<file path="src/rtl/uart_pkg.sv">
// Shared types and configuration helpers for the UART transmit framer.
package uart_pkg;

  // Framer states; the encoding is fixed so debug views stay stable.
  typedef enum logic [2:0] {
    ST_IDLE  = 3'd0,
    ST_START = 3'd1,
    ST_DATA  = 3'd2,
    ST_PAR   = 3'd3,
    ST_STOP  = 3'd4
  } state_e;

  // Parity modes.
  localparam int PAR_NONE = 0;
  localparam int PAR_ODD  = 1;
  localparam int PAR_EVEN = 2;

  // Configuration legality, evaluated at elaboration by the framer.
  function automatic bit data_bits_ok(input int n);
    return (n >= 5) && (n <= 9);
  endfunction

  function automatic bit stop_bits_ok(input int n);
    return (n == 1) || (n == 2);
  endfunction

  function automatic bit parity_ok(input int p);
    return (p == PAR_NONE) || (p == PAR_ODD) || (p == PAR_EVEN);
  endfunction

endpackage

</file>
<file path="src/rtl/uart_tx_hold.sv">
// One-entry holding register between the word source and the framer.
// Handshake: a word moves when in_valid && in_ready are both high at a clk
// edge; in_ready is simply "register empty", and the source must keep
// in_data stable while in_valid is high and in_ready is low.
module uart_tx_hold
  import uart_pkg::*;
#(
  parameter int DATA_BITS = 8,
  parameter int PARITY    = PAR_NONE
) (
  input  logic                 clk,
  input  logic                 reset_pulse,
  input  logic [DATA_BITS-1:0] in_data,
  input  logic                 in_valid,
  output logic                 in_ready,
  input  logic                 take,
  output logic                 full,
  output logic [DATA_BITS-1:0] hold_data,
  output logic                 hold_par
);

  logic                 full_q, full_d;
  logic [DATA_BITS-1:0] data_q, data_d;
  logic                 par_q, par_d;
  logic                 par_calc;

  // Parity bit that makes the ones count of data+parity odd or even.
  always_comb begin
    par_calc = 1'b0;
    if (PARITY == PAR_ODD) begin
      par_calc = ~(^in_data);
    end else if (PARITY == PAR_EVEN) begin
      par_calc = ^in_data;
    end
  end

  // Accept into the empty register, or release it when the framer takes it.
  // Both cannot happen together because take implies full.
  always_comb begin
    full_d = full_q;
    data_d = data_q;
    par_d  = par_q;
    if (take) begin
      full_d = 1'b0;
    end else if (in_valid && !full_q) begin
      full_d = 1'b1;
      data_d = in_data;
      par_d  = par_calc;
    end
  end

  // Holding register flops.
  always_ff @(posedge clk) begin
    if (reset_pulse) begin
      full_q <= 1'b0;
      data_q <= '0;
      par_q  <= 1'b0;
    end else begin
      full_q <= full_d;
      data_q <= data_d;
      par_q  <= par_d;
    end
  end

  // Registered status straight to the ports.
  always_comb begin
    in_ready  = ~full_q;
    full      = full_q;
    hold_data = data_q;
    hold_par  = par_q;
  end

endmodule

</file>
<file path="src/rtl/uart_tx_framer.sv">
// UART transmit framer: start bit, DATA_BITS data bits LSB first, optional
// parity, 1 or 2 stop bits. All line changes happen on baud_tick cycles and
// appear on tx_out one cycle later. A queued word follows the last stop bit
// with no idle gap.
module uart_tx_framer
  import uart_pkg::*;
#(
  parameter int DATA_BITS = 8,
  parameter int PARITY    = 0,
  parameter int STOP_BITS = 1
) (
  input  logic                 clk,
  input  logic                 reset_pulse,
  input  logic                 baud_tick,
  input  logic [DATA_BITS-1:0] in_data,
  input  logic                 in_valid,
  output logic                 in_ready,
  output logic                 tx_out,
  output logic                 busy,
  output logic                 frame_done
);

  localparam int CNT_W = $clog2(DATA_BITS);
  localparam logic [CNT_W-1:0] LAST_BIT  = CNT_W'(DATA_BITS - 1);
  localparam logic             LAST_STOP = 1'(STOP_BITS - 1);

  if (!data_bits_ok(DATA_BITS)) begin : g_bad_data_bits
    $error("uart_tx_framer: DATA_BITS must be in 5..9");
  end
  if (!stop_bits_ok(STOP_BITS)) begin : g_bad_stop_bits
    $error("uart_tx_framer: STOP_BITS must be 1 or 2");
  end
  if (!parity_ok(PARITY)) begin : g_bad_parity
    $error("uart_tx_framer: PARITY must be 0, 1 or 2");
  end

  state_e               state_q, state_d;
  logic [DATA_BITS-1:0] shift_q, shift_d;
  logic                 par_q, par_d;
  logic [CNT_W-1:0]     bit_cnt_q, bit_cnt_d;
  logic                 stop_cnt_q, stop_cnt_d;
  logic                 tx_q, tx_d;
  logic                 done_q, done_d;

  logic                 take;
  logic                 hold_full;
  logic [DATA_BITS-1:0] hold_data;
  logic                 hold_par;

  uart_tx_hold #(
    .DATA_BITS (DATA_BITS),
    .PARITY    (PARITY)
  ) u_hold (
    .clk         (clk),
    .reset_pulse (reset_pulse),
    .in_data     (in_data),
    .in_valid    (in_valid),
    .in_ready    (in_ready),
    .take        (take),
    .full        (hold_full),
    .hold_data   (hold_data),
    .hold_par    (hold_par)
  );

  // State and datapath registers; reset leaves the line idle high.
  always_ff @(posedge clk) begin
    if (reset_pulse) begin
      state_q    <= ST_IDLE;
      shift_q    <= '0;
      par_q      <= 1'b0;
      bit_cnt_q  <= '0;
      stop_cnt_q <= 1'b0;
      tx_q       <= 1'b1;
      done_q     <= 1'b0;
    end else begin
      state_q    <= state_d;
      shift_q    <= shift_d;
      par_q      <= par_d;
      bit_cnt_q  <= bit_cnt_d;
      stop_cnt_q <= stop_cnt_d;
      tx_q       <= tx_d;
      done_q     <= done_d;
    end
  end

  // Next state and next line level; nothing moves without a baud tick.
  always_comb begin
    state_d    = state_q;
    shift_d    = shift_q;
    par_d      = par_q;
    bit_cnt_d  = bit_cnt_q;
    stop_cnt_d = stop_cnt_q;
    tx_d       = tx_q;
    done_d     = 1'b0;
    take       = 1'b0;
    if (baud_tick) begin
      unique case (state_q)
        ST_IDLE: begin
          if (hold_full) begin
            take    = 1'b1;
            shift_d = hold_data;
            par_d   = hold_par;
            tx_d    = 1'b0;
            state_d = ST_START;
          end
        end
        ST_START: begin
          tx_d      = shift_q[0];
          bit_cnt_d = '0;
          state_d   = ST_DATA;
        end
        ST_DATA: begin
          if (bit_cnt_q == LAST_BIT) begin
            if (PARITY == PAR_NONE) begin
              tx_d       = 1'b1;
              stop_cnt_d = 1'b0;
              state_d    = ST_STOP;
            end else begin
              tx_d    = par_q;
              state_d = ST_PAR;
            end
          end else begin
            shift_d   = shift_q >> 1;
            tx_d      = shift_q[1];
            bit_cnt_d = bit_cnt_q + CNT_W'(1);
          end
        end
        ST_PAR: begin
          tx_d       = 1'b1;
          stop_cnt_d = 1'b0;
          state_d    = ST_STOP;
        end
        ST_STOP: begin
          if (stop_cnt_q == LAST_STOP) begin
            done_d = 1'b1;
            // A queued word starts immediately, so frames run back to back.
            if (hold_full) begin
              take    = 1'b1;
              shift_d = hold_data;
              par_d   = hold_par;
              tx_d    = 1'b0;
              state_d = ST_START;
            end else begin
              tx_d    = 1'b1;
              state_d = ST_IDLE;
            end
          end else begin
            stop_cnt_d = stop_cnt_q + 1'b1;
            tx_d       = 1'b1;
          end
        end
        default: begin
          tx_d    = 1'b1;
          state_d = ST_IDLE;
        end
      endcase
    end
  end

  // Outputs come straight from registers; busy covers every non-idle state.
  always_comb begin
    tx_out     = tx_q;
    busy       = (state_q != ST_IDLE);
    frame_done = done_q;
  end

endmodule

</file>
<file path="config.mk">
export PLATFORM = asap7
export DESIGN_NAME = uart_tx_framer
export DESIGN_NICKNAME = d
export VERILOG_FILES = /design/src/rtl/uart_pkg.sv /design/src/rtl/uart_tx_hold.sv /design/src/rtl/uart_tx_framer.sv
export SDC_FILE = /design/constraint.sdc
export NUM_CORES = 1
export LEC_CHECK = 0
export BUFFER_PORTS_ARGS = -buffer_cell BUFx2_ASAP7_75t_R
export CAP_MARGIN = 20
export CELL_PAD_IN_SITES_DETAIL_PLACEMENT = 0
export CELL_PAD_IN_SITES_GLOBAL_PLACEMENT = 1
export CORE_ASPECT_RATIO = 0.7
export CORE_UTILIZATION = 45
export CORNER = BC
export CTS_CLUSTER_SIZE = 20
export DETAILED_ROUTE_END_ITERATION = 8
export PLACE_DENSITY_LB_ADDON = 0.12
export SKIP_CTS_REPAIR_TIMING = 1
export SYNTH_ARGS = -nofsm -noshare
export SYNTH_HDL_FRONTEND = slang
export SYNTH_HIERARCHICAL = 1
export SYNTH_MINIMUM_KEEP_SIZE = 0
export SYNTH_SLANG_ARGS = --single-unit
</file>
<file path="constraint.sdc">
# times in ps, capacitances in fF
create_clock -name clk -period 230 [get_ports clk]
set_clock_uncertainty 20 [all_clocks]
set_input_delay 46 -clock clk [delete_from_list [all_inputs] [get_ports clk]]
set_output_delay 46 -clock clk [all_outputs]
set_load 1 [all_outputs]
</file>
### Word level (Yosys, flattened, before mapping)

Cells that the tools add are included.

* register bits after elaboration: 26
* input bits: 12
* output and inout bits: 4

* $add $sub $neg: 2
* equal/unequal tests: 9
* muxes and demuxes: 24
* bitwise operators: 4
* reduce and logical (&&, ||, !) cells: 15

Operators with widths (number)
* $mux 8: 3
* $pmux 8 s3: 1
* $pmux 3 s5: 1
* $mux 3: 4
* $mux 1: 11
* $reduce_bool 3->1: 3
* $reduce_and 4->1: 2
* $eq 3x2->1 const B: 2
* $eq 3x3->1 const B: 2
* $ne 2x2->1 const B: 3
* $pmux 3 s2: 1
* $reduce_and 3->1: 2
* $not 1->1: 4
* $pmux 1 s4: 1
* $reduce_and 2->1: 2
* $add 3x1->3 const B: 1
* $eq 3x1->1 const B: 1
* $logic_not 3->1: 1
* $pmux 1 s3: 1
* $reduce_or 3->1: 1
* $ne 2x1->1 const B: 1
* $pmux 1 s2: 1
* $reduce_bool 2->1: 1
* $reduce_or 2->1: 1
* 3 further kinds: 3

### Longest topological paths before layout

Gate-level depths: netlist (run 1).

* depth after elaboration: 6
* mapped depth: 8
* gate-level depth less buffers: 6

### By module

Netlist (run 1), hierarchy kept.

By module, submodules not included
* uart_tx_framer: times used 1, cells each 100, area each 12.349 um2, sequential area each 4.666 um2
* uart_tx_hold: times used 1, cells each 51, area each 6.299 um2, sequential area each 2.624 um2

### Worst setup path before layout (run 1)

OpenSTA, ideal clock, no wires.

* path kind: reg2reg
* start point: register u_hold.full_q, in the netlist u_hold/full
* end point: register u_hold.data_q[1], in the netlist u_hold/hold_data[1]
* arrival: 164.1 ps
* required time: 195.0 ps
* path slack: 30.9 ps
* stages on the path, launching flop included: 7
* clock period less this slack: 199.1 ps
* cell sequence: DFFHQNx1 -> INVx3 -> AND3x2 -> AND2x2 -> INVx1 -> AND5x1 -> AO21x2

* word-level cells in the longest chain between the ends: 6
* elaborated cells on any way between the ends: 8

Ends and longest elaborated chain
* from (decl): line uart_tx_hold.sv:22 `logic full_q, full_d;`
* from (signal assigned): line uart_tx_hold.sv:59 `full_q <= full_d;`
* $mux 1 (*): line uart_tx_framer.sv:99, uart_tx_framer.sv:137
* $mux 1: line uart_tx_framer.sv:134 `if (stop_cnt_q == LAST_STOP) begin`
* $pmux 1 s2 (*): line uart_tx_framer.sv:97 `unique case (state_q)`
* $mux 1 (*): line uart_tx_framer.sv:96 `if (baud_tick) begin`
* named net take: line uart_tx_framer.sv:45 `logic take;`
* $not 1->1 (no source line) (*)
* $reduce_and 2->1 (no source line) (*)
* to (signal assigned): line uart_tx_hold.sv:60 `data_q <= data_d;`
* to (decl): line uart_tx_hold.sv:23 `logic [DATA_BITS-1:0] data_q, data_d;`

The timed path passes the listed nets; every way through them passes the cells marked *.
A chain may end at the register's enable or synchronous reset.

### Worst setup path after layout (run 1)

* start point: register state_q[1]
* end point: output port busy

* word-level cells in the longest chain between the ends: 1

Ends and longest elaborated chain
* from (decl): line uart_tx_framer.sv:37 `state_e state_q, state_d;`
* from (signal assigned): line uart_tx_framer.sv:76 `state_q <= state_d;`
* $reduce_bool 3->1: line uart_tx_framer.sv:163 `busy = (state_q != ST_IDLE);`
* to (decl): line uart_tx_framer.sv:19 `output logic busy,`

Every way passes these cells.

==> flow_metrics.env, run 1 <==
export IMPL_critical_path_arrival_ps=156
export IMPL_h_tree_lvls=1
export IMPL_grt_overflow_total=0
export IMPL_syn_mean_instance_area_sq_um=0.1238
export IMPL_critPathMaxFanout=7
export IMPL_hp_start="reset_pulse"
export IMPL_fin_tns_setup_ps=0
export IMPL_place_detailed_instances=196
export IMPL_fillers=221
export IMPL_insertedDiodeCount=0
export IMPL_crit_required_ps=164
export IMPL_grt_util_all_layers_pct=5.949
export IMPL_post_dp_hpwl_um=225
export IMPL_numClockSinks=25
export IMPL_layout_worst_path_cycle_share_pct=96.36
export IMPL_die_area_sq_um=71.38
export IMPL_detailedRoute_firstPassIterationCount=2
export IMPL_status="finished, final reports clean"
export IMPL_cts_max_path_buffers=2
export IMPL_ys_warnings_count=33
export IMPL_antenna_violating_nets_post_route=0
export IMPL_r2r_slack_ps=19
export IMPL_power_per_unit_of_standard_cell_area_nw_per_um2=17820
export IMPL_area_of_the_multi_input_gates_sq_um=9.040
export IMPL_number_of_maximum_capacitance_constraint_violations=0
export IMPL_vias=1306
export IMPL_syn_area_sq_um=18.58
export IMPL_worst_path_buf_inv=2
export IMPL_final_worst_path_period_need_ps=221.6
export IMPL_worstSetupEndpointType="primary output"
export IMPL_finalNetCount=175
export IMPL_report_final_hold_viol_count=0
export IMPL_setup_violations=0
export IMPL_global_route_wire_length_before_repair_um=532
export IMPL_worst_path_largest_cell_delay_ps=57
export IMPL_pin_count=16
export IMPL_rows=19
export IMPL_setup_repair_after_global_routing_missed_its_margin="no"
export IMPL_worstHoldEndpoint="bit_cnt_q[1]"
export IMPL_timing_critical_path_cells="INVx2 > OR3x1 > BUFx2"
export IMPL_worst_path_max_delay_cell="DFFHQNx1_ASAP7_75t_R"
export IMPL_drc=0
export IMPL_vias_per_cell=6.530
export IMPL_worst_ir_drop_vdd_mv=7.294
export IMPL_clk_pin_slew_worst_paths_ps=33
export IMPL_total_leakage_power_nw=12.57
export IMPL_fmax_mhz=4512
export IMPL_cts_root_buf="BUFx2_ASAP7_75t_R"
export IMPL_finish_cell_count_without_fillers=200
export IMPL_port_buffers=15
export IMPL_rr_worst_depth=5
export IMPL_numCtsBuffers=3
export IMPL_tritoncts="done"
export IMPL_via_count_of_the_first_global_routing_pass=1263
export IMPL_path_delay_family="flip-flops"
export IMPL_routed_wl_um=310
export IMPL_post_synth_inst_count=150
export IMPL_regToRegStartpoint="state_q[1]"
export IMPL_clock_latency_ps=37
export IMPL_finalMaxSlewViolations=0
export IMPL_area_growth_pct=11.22
export IMPL_die_height_um=7.375
export IMPL_final_weighted_congestion_in_routability_driven_placement=0.4827
export IMPL_critPathKind="reg2out"
export IMPL_crit_reg2reg_capture="shift_q[4]"
export IMPL_initial_core_util_pct=47.56
export IMPL_slew_worst_pin_ps=83.46
export IMPL_hold_path_class="in2reg"
export IMPL_post_route_cells_drive_above_1_share_pct=34.57
export IMPL_drt_iter0_drc=65
export IMPL_chipWidth_um=9.679
export IMPL_worst_hold_path_num_cells=2
export IMPL_drt_wirelength_per_cell_um=1.550
export IMPL_core_region_area_sq_um=39.06
export IMPL_crit_path_start_kind="register"
export IMPL_timing_slew_headroom_pct=73.92
export IMPL_grt_max_degree=17
export IMPL_regArea_sq_um=7.305
export IMPL_fin_ws_ps=8.378
export IMPL_pre_cts_ws_ps=23.77
## routing by layer
metal  GRT usage, %  routed length (um)  part of all wire [%]
M2            14.35                 144                    46
M3            10.83                 134                    43
M4            2.715                  26                   8.4
M5            1.150                   5                   1.6
M6                0                   0                     0
M7                0                   0                     0
## state kept, by name, indices dropped and copies added, names as in the netlist
| name | cells |
|---|---|
| shift_q | 8 |
| u_hold/hold_data | 8 |
| bit_cnt_q | 3 |
| state_q | 3 |
| frame_done | 1 |
| tx_out | 1 |
| u_hold/full | 1 |
## layout make-up
class,count,area share (%)
Sequential cell,25,35.36
Inverter,25,5.787
Tap cell,38,5.363
Timing Repair Buffer,18,6.563
Multi-Input combinational cell,90,43.75
Clock buffer,4,3.176
## how the worst max path moves through the flow
| stage | startpoint | end | cells past startpoint |
|---|---|---|---|
| 2_1_floorplan | u_hold/full | u_hold/hold_data[1] | 6 |
| 3_3_place_gp | state_q[1] | shift_q[6] | 5 |
| 3_5_place_dp | state_q[1] | shift_q[4] | 5 |
| 4_1_cts | state_q[2] | busy | 3 |
| 5_1_grt | state_q[1] | busy | 3 |
| 6_report | state_q[1] | busy | 3 |
## report_power, final
part	internal, mW	switching (mW)	total (mW)	leakage, nW
clock	0.0759	0.0536	0.130	0.587
sequential	0.176	0.00814	0.184	4.10
combinational	0.0269	0.0272	0.0542	7.88
total	0.279	0.0890	0.368	12.6
## layout by cell type, fill, tap and decap left out, types with 4 or more instances in the layout
| master | instances |
|---|---|
| AND5x1_ASAP7_75t_R | 9 |
| AO21x1_ASAP7_75t_R | 9 |
| AO21x2_ASAP7_75t_R | 8 |
| AOI21x1_ASAP7_75t_R | 4 |
| BUFx2_ASAP7_75t_R | 18 |
| DFFHQNx1_ASAP7_75t_R | 24 |
| INVx1_ASAP7_75t_R | 20 |
| NAND2x1_ASAP7_75t_R | 8 |
| NOR2x1_ASAP7_75t_R | 17 |
| OA211x2_ASAP7_75t_R | 9 |
## per-stage QoR
stage               power, mW  hold WS (ps)  cell area (sq um)  util [%]
floorplan              0.2376         26.90              18.53         -
global placement       0.2442         28.18              19.99     51.18
finish                 0.3681         3.700              20.66     52.89
detailed placement     0.2445         28.90              19.99     51.18
CTS                    0.3694         2.732              20.65     52.86
global route           0.3768         3.314              20.66     52.89
Note: power is estimated with default switching activity, not from simulation.
==> run 2, diff against run 1 <==
--- a/constraint.sdc
+++ b/constraint.sdc
@@ -5,2 +5,2 @@
 set_output_delay 46 -clock clk [all_outputs]
-set_load 1 [all_outputs]
+set_load 0.5 [all_outputs]
==> run 2 against run 1 <==
Sequential share of layout area barely moved. First-iteration DRC count fell by 1.5%. Critical path depth did not move. Worst setup slack got worse by 1.1 ps. Cell area barely moved. Routed wire length did not move. Fmax fell by 0.47%. Global-route usage did not move. Hold slack barely moved. Critical path type unchanged. Critical endpoint unchanged. Highest routed layer unchanged.
==> flow_metrics.env, run 2 (synthesized netlist as in run 1, its figures left out) <==
export IMPL_status="finished, final reports clean"
export IMPL_final_weighted_congestion_in_routability_driven_placement=0.4827
export IMPL_place_detailed_instances=196
export IMPL_tritoncts="done"
export IMPL_drt_iter0_drc=64
export IMPL_number_of_maximum_capacitance_constraint_violations=0
export IMPL_grt_overflow_total=0
export IMPL_finalNetCount=175
export IMPL_port_buffers=15
export IMPL_pwr_share_clk_pct=35.2
export IMPL_worst_ir_drop_vdd_mv=7.293
export IMPL_clk_pin_slew_worst_paths_ps=33
export IMPL_crit_required_ps=164
export IMPL_chipWidth_um=9.679
export IMPL_total_leakage_power_nw=12.52
export IMPL_proportion_of_total_power_due_to_net_switching_pct=24.13
export IMPL_wl_m2_um=144
export IMPL_fin_tns_setup_ps=0
export IMPL_critPathMaxFanout=6
export IMPL_crit_path_start="state_q[2]"
export IMPL_routed_wl_um=310
export IMPL_die_area_sq_um=71.38
export IMPL_critical_path_arrival_ps=157
export IMPL_global_route_wire_length_before_repair_um=532
export IMPL_drc=0
export IMPL_antenna_violating_nets_post_route=0
export IMPL_most_frequent_cells_in_the_layout="DFFHQNx1_ASAP7_75t_R, INVx1_ASAP7_75t_R, BUFx2_ASAP7_75t_R"
export IMPL_numClockSinks=25
export IMPL_vias_per_cell=6.515
export IMPL_worstSetupEndpointType="primary output"
export IMPL_crit_path_start_kind="register"
export IMPL_area_growth_pct=11.15
export IMPL_post_route_cells_drive_above_1_share_pct=33.95
export IMPL_power_per_unit_of_standard_cell_area_nw_per_um2=17810
export IMPL_layout_commonest_cell="DFFHQNx1_ASAP7_75t_R"
export IMPL_power_net_switching_mw=0.08873
export IMPL_finalMaxSlewViolations=0
export IMPL_die_height_um=7.375
export IMPL_fmax_mhz=4491
export IMPL_numCtsBuffers=3
export IMPL_insertedDiodeCount=0
export IMPL_detailedRoute_firstPassIterationCount=2
export IMPL_cts_root_buf="BUFx2_ASAP7_75t_R"
export IMPL_setup_violations=0
export IMPL_report_final_hold_viol_count=0
export IMPL_hold_path_class="in2reg"
export IMPL_h_tree_lvls=1
export IMPL_power_combinational_fraction_pct=14.6
export IMPL_setup_repair_after_global_routing_missed_its_margin="no"
export IMPL_initial_core_util_pct=47.56
export IMPL_routed_wl_m4_um=26
export IMPL_final_worst_path_period_need_ps=222.7
export IMPL_via_count_of_the_first_global_routing_pass=1263
export IMPL_hp_start="reset_pulse"
export IMPL_layout_worst_path_cycle_share_pct=96.82
export IMPL_pin_count=16
export IMPL_core_region_area_sq_um=39.06
export IMPL_finish_cell_count_without_fillers=200
export IMPL_critPathKind="reg2out"
export IMPL_timing_critical_path_cells="INVx1 > OR3x1 > BUFx2"
export IMPL_vias=1303
export IMPL_cts_max_path_buffers=2
export IMPL_post_dp_hpwl_um=225
export IMPL_path_delay_family="flip-flops"
export IMPL_clock_latency_ps=38
export IMPL_rows=19
export IMPL_drt_wirelength_per_cell_um=1.550
export IMPL_worst_path_buf_inv=2
export IMPL_grt_util_all_layers_pct=5.949
export IMPL_worst_path_largest_cell_delay_ps=55
export IMPL_timing_slew_headroom_pct=73.97
export IMPL_power_sequential_fraction_pct=50.1
export IMPL_detailroute_wirelength_m3_um=134
export IMPL_slew_worst_pin_ps=83.29
export IMPL_worst_path_max_delay_cell="DFFHQNx1_ASAP7_75t_R"
export IMPL_grt_max_degree=17
export IMPL_regToRegStartpoint="state_q[1]"
export IMPL_internal_power_mw=0.2790
export IMPL_fillers=222
-- run 2: cell types whose count changed in the layout (fill, tap and decap cells not counted) --
cell and change:
DFFHQNx2_ASAP7_75t_R -1, DFFHQNx1_ASAP7_75t_R +1
-- run 2: layout make-up --
| type | instances | area, sq um | share of cell area (%) |
|---|---|---|---|
| tap | 38 | 1.108 | 5.367 |
| multi-input combinational | 90 | 9.040 | 43.79 |
| sequential | 25 | 7.290 | 35.31 |
| clock buffer | 4 | 0.6561 | 3.178 |
| timing repair buffer | 18 | 1.356 | 6.568 |
| inverter | 25 | 1.196 | 5.791 |
-- run 2: path summary, 6_finish.rpt --
check / end / depth (start not counted) / slack, ps
setup / recovery: busy / 3 / 7
hold / removal: bit_cnt_q[1] / 2 / 4
setup reg to reg: shift_q[4] / 5 / 19
hold reg to reg: tx_out / 2 / 30
-- run 2: metrics by stage --
stage                     hold WS, ps  setup slack, ps  utilization (%)  power, mW  cell area [sq um]
final                           3.689            7.324            52.86     0.3678              20.65
after CTS                       2.732            7.014            52.86     0.3691              20.65
after detailed placement        28.90            23.77            51.18     0.2442              19.99
after global placement          28.18            26.06            51.18     0.2439              19.99
after floorplan                 26.90            32.63                -     0.2372              18.53
after global routing            3.313           0.5984            52.86     0.3765              20.65
-- run 2: power groups by stage --
stage                     Sequential, mW  Clock, mW  Combinational, mW
after floorplan                    0.190          0             0.0472
after global placement             0.191          0             0.0532
after detailed placement           0.190          0             0.0537
after CTS                          0.184      0.131             0.0539
after global routing               0.185      0.135             0.0566
final                              0.184      0.130             0.0539
-- run 2: metal layers --
layer / share of wire [%] / global-route usage, % / vias to the layer above
M7: 0 / 0 / -
M6: 0 / 0 / 0
M5: 1.6 / 1.150 / 0
M4: 8.4 / 2.715 / 7
M3: 43 / 10.83 / 55
M2: 46 / 14.35 / 704
M1: - / - / 537
==> run 3, diff against run 2 <==
Settings changed: SETUP_SLACK_MARGIN set to 10.0.
==> run 3 against run 2 <==
Hold slack lost 0.32 ps. Clock-buffer cell count is the same. Largest power group unchanged. Critical path type unchanged. Register-to-register slack gained 6 ps. Worst setup slack gained 7.2 ps.
==> flow_metrics.env, run 3 (synthesized netlist as in run 1, its figures left out) <==
export IMPL_status="finished, final reports clean"
export IMPL_place_detailed_instances=196
export IMPL_core_region_area_sq_um=39.06
export IMPL_crit_path_start_kind="register"
export IMPL_slew_worst_pin_ps=81.48
export IMPL_power_mw=0.3685
export IMPL_final_weighted_congestion_in_routability_driven_placement=0.4827
export IMPL_insertedDiodeCount=0
export IMPL_worstSetupEndpointType="primary output"
export IMPL_placement_cell_area_sq_um=19.99
export IMPL_rr_worst_depth=4
export IMPL_worst_path_max_delay_cell="DFFHQNx2_ASAP7_75t_R"
export IMPL_drt_wirelength_per_cell_um=1.552
export IMPL_antenna_violating_nets_post_route=0
export IMPL_critical_path_cell_count=3
export IMPL_critical_path_arrival_ps=150
export IMPL_vias=1309
export IMPL_final_worst_path_period_need_ps=215.5
export IMPL_finish_cell_count_without_fillers=203
export IMPL_detailedRoute_firstPassIterationCount=4
export IMPL_post_route_cells_drive_above_1_share_pct=36.97
export IMPL_post_dp_hpwl_um=225
export IMPL_fmax_mhz=4640
export IMPL_power_per_unit_of_standard_cell_area_nw_per_um2=17590
export IMPL_cts_root_buf="BUFx2_ASAP7_75t_R"
export IMPL_hold_path_class="in2reg"
export IMPL_setup_repair_after_global_routing_missed_its_margin="no"
export IMPL_global_route_wire_length_before_repair_um=532
export IMPL_timing_slew_headroom_pct=74.54
export IMPL_timing_critical_path_cells="INVx1 > OR3x1 > BUFx2"
export IMPL_drc=0
export IMPL_number_of_maximum_capacitance_constraint_violations=0
export IMPL_port_buffers=15
export IMPL_total_leakage_power_nw=13.11
export IMPL_final_design_area_excluding_fillers_sq_um=20.95
export IMPL_finalNetCount=178
export IMPL_die_area_sq_um=71.38
export IMPL_worst_hold_path_num_cells=2
export IMPL_crit_required_ps=164
export IMPL_final_util_pct=53.64
export IMPL_vias_per_cell=6.448
export IMPL_grt_overflow_total=0
export IMPL_most_frequent_cells_in_the_layout="DFFHQNx1_ASAP7_75t_R, INVx1_ASAP7_75t_R, BUFx2_ASAP7_75t_R"
export IMPL_worst_ir_drop_vdd_mv=7.302
export IMPL_routed_wl_um=315
export IMPL_tritoncts="done"
export IMPL_drt_iter0_drc=45
export IMPL_critPathKind="reg2out"
export IMPL_numClockSinks=25
export IMPL_chipWidth_um=9.679
export IMPL_worst_path_buf_inv=2
export IMPL_via_count_of_the_first_global_routing_pass=1263
export IMPL_h_tree_lvls=1
export IMPL_numCtsBuffers=3
export IMPL_setup_violations=0
export IMPL_area_growth_pct=12.79
export IMPL_report_final_hold_viol_count=0
export IMPL_critPathMaxFanout=5
export IMPL_pin_count=16
export IMPL_pre_cts_ws_ps=23.77
export IMPL_fin_ws_ps=14.50
export IMPL_clk_pin_slew_worst_paths_ps=34
export IMPL_grt_util_all_layers_pct=5.949
export IMPL_worst_hold_slack_ps=3.365
export IMPL_layout_commonest_cell="DFFHQNx1_ASAP7_75t_R"
export IMPL_grt_max_degree=17
export IMPL_clock_latency_ps=38
export IMPL_worst_path_largest_cell_delay_ps=52
export IMPL_rows=19
export IMPL_die_height_um=7.375
export IMPL_cts_max_path_buffers=2
export IMPL_layout_worst_path_cycle_share_pct=93.69
export IMPL_initial_core_util_pct=47.56
export IMPL_path_delay_family="flip-flops"
export IMPL_finalMaxSlewViolations=0
export IMPL_fin_tns_setup_ps=0
run 3: cell count changes in the layout (fill, tap and decap cells not counted):
cell	delta
DFFHQNx1_ASAP7_75t_R	-3
BUFx3_ASAP7_75t_R	+3
DFFHQNx2_ASAP7_75t_R	+3
run 3: final timing paths:
check,start,to,slack [ps]
min reg2reg,tx_out,tx_out,30
min,reset_pulse,bit_cnt_q[1],3
max,state_q[2],busy,15
max reg2reg,bit_cnt_q[0],shift_q[4],25
run 3: cell type report:
| type | count | area, sq um |
|---|---|---|
| inverter | 25 | 1.196 |
| sequential | 25 | 7.334 |
| multi-input combinational | 90 | 9.040 |
| clock buffer | 4 | 0.6561 |
| timing repair buffer | 21 | 1.618 |
| fill | 225 | 18.11 |
| tap | 38 | 1.108 |
run 3: power by group:
group	leakage, nW	switching [mW]	internal [mW]
Clock	0.587	0.0538	0.0759
Sequential	4.19	0.00806	0.176
Combinational	8.34	0.0271	0.0273
run 3: metal layers:
layer	track usage (%)	share of wire (%)	routed length, um	vias to the layer above
M1	-	-	-	543
M2	14.35	46	145	697
M3	10.83	43	137	60
M4	2.715	8.3	26	9
M5	1.150	1.6	5	0
M6	0	0	0	0
M7	0	0	0	-
run 3: worst register-to-register path, stage delays in order (launching register included):
cell	delay (ps)
DFFHQNx1_ASAP7_75t_R	52
OR3x2_ASAP7_75t_R	33
AND4x2_ASAP7_75t_R	20
OAI21x1_ASAP7_75t_R	38
OA211x2_ASAP7_75t_R	37
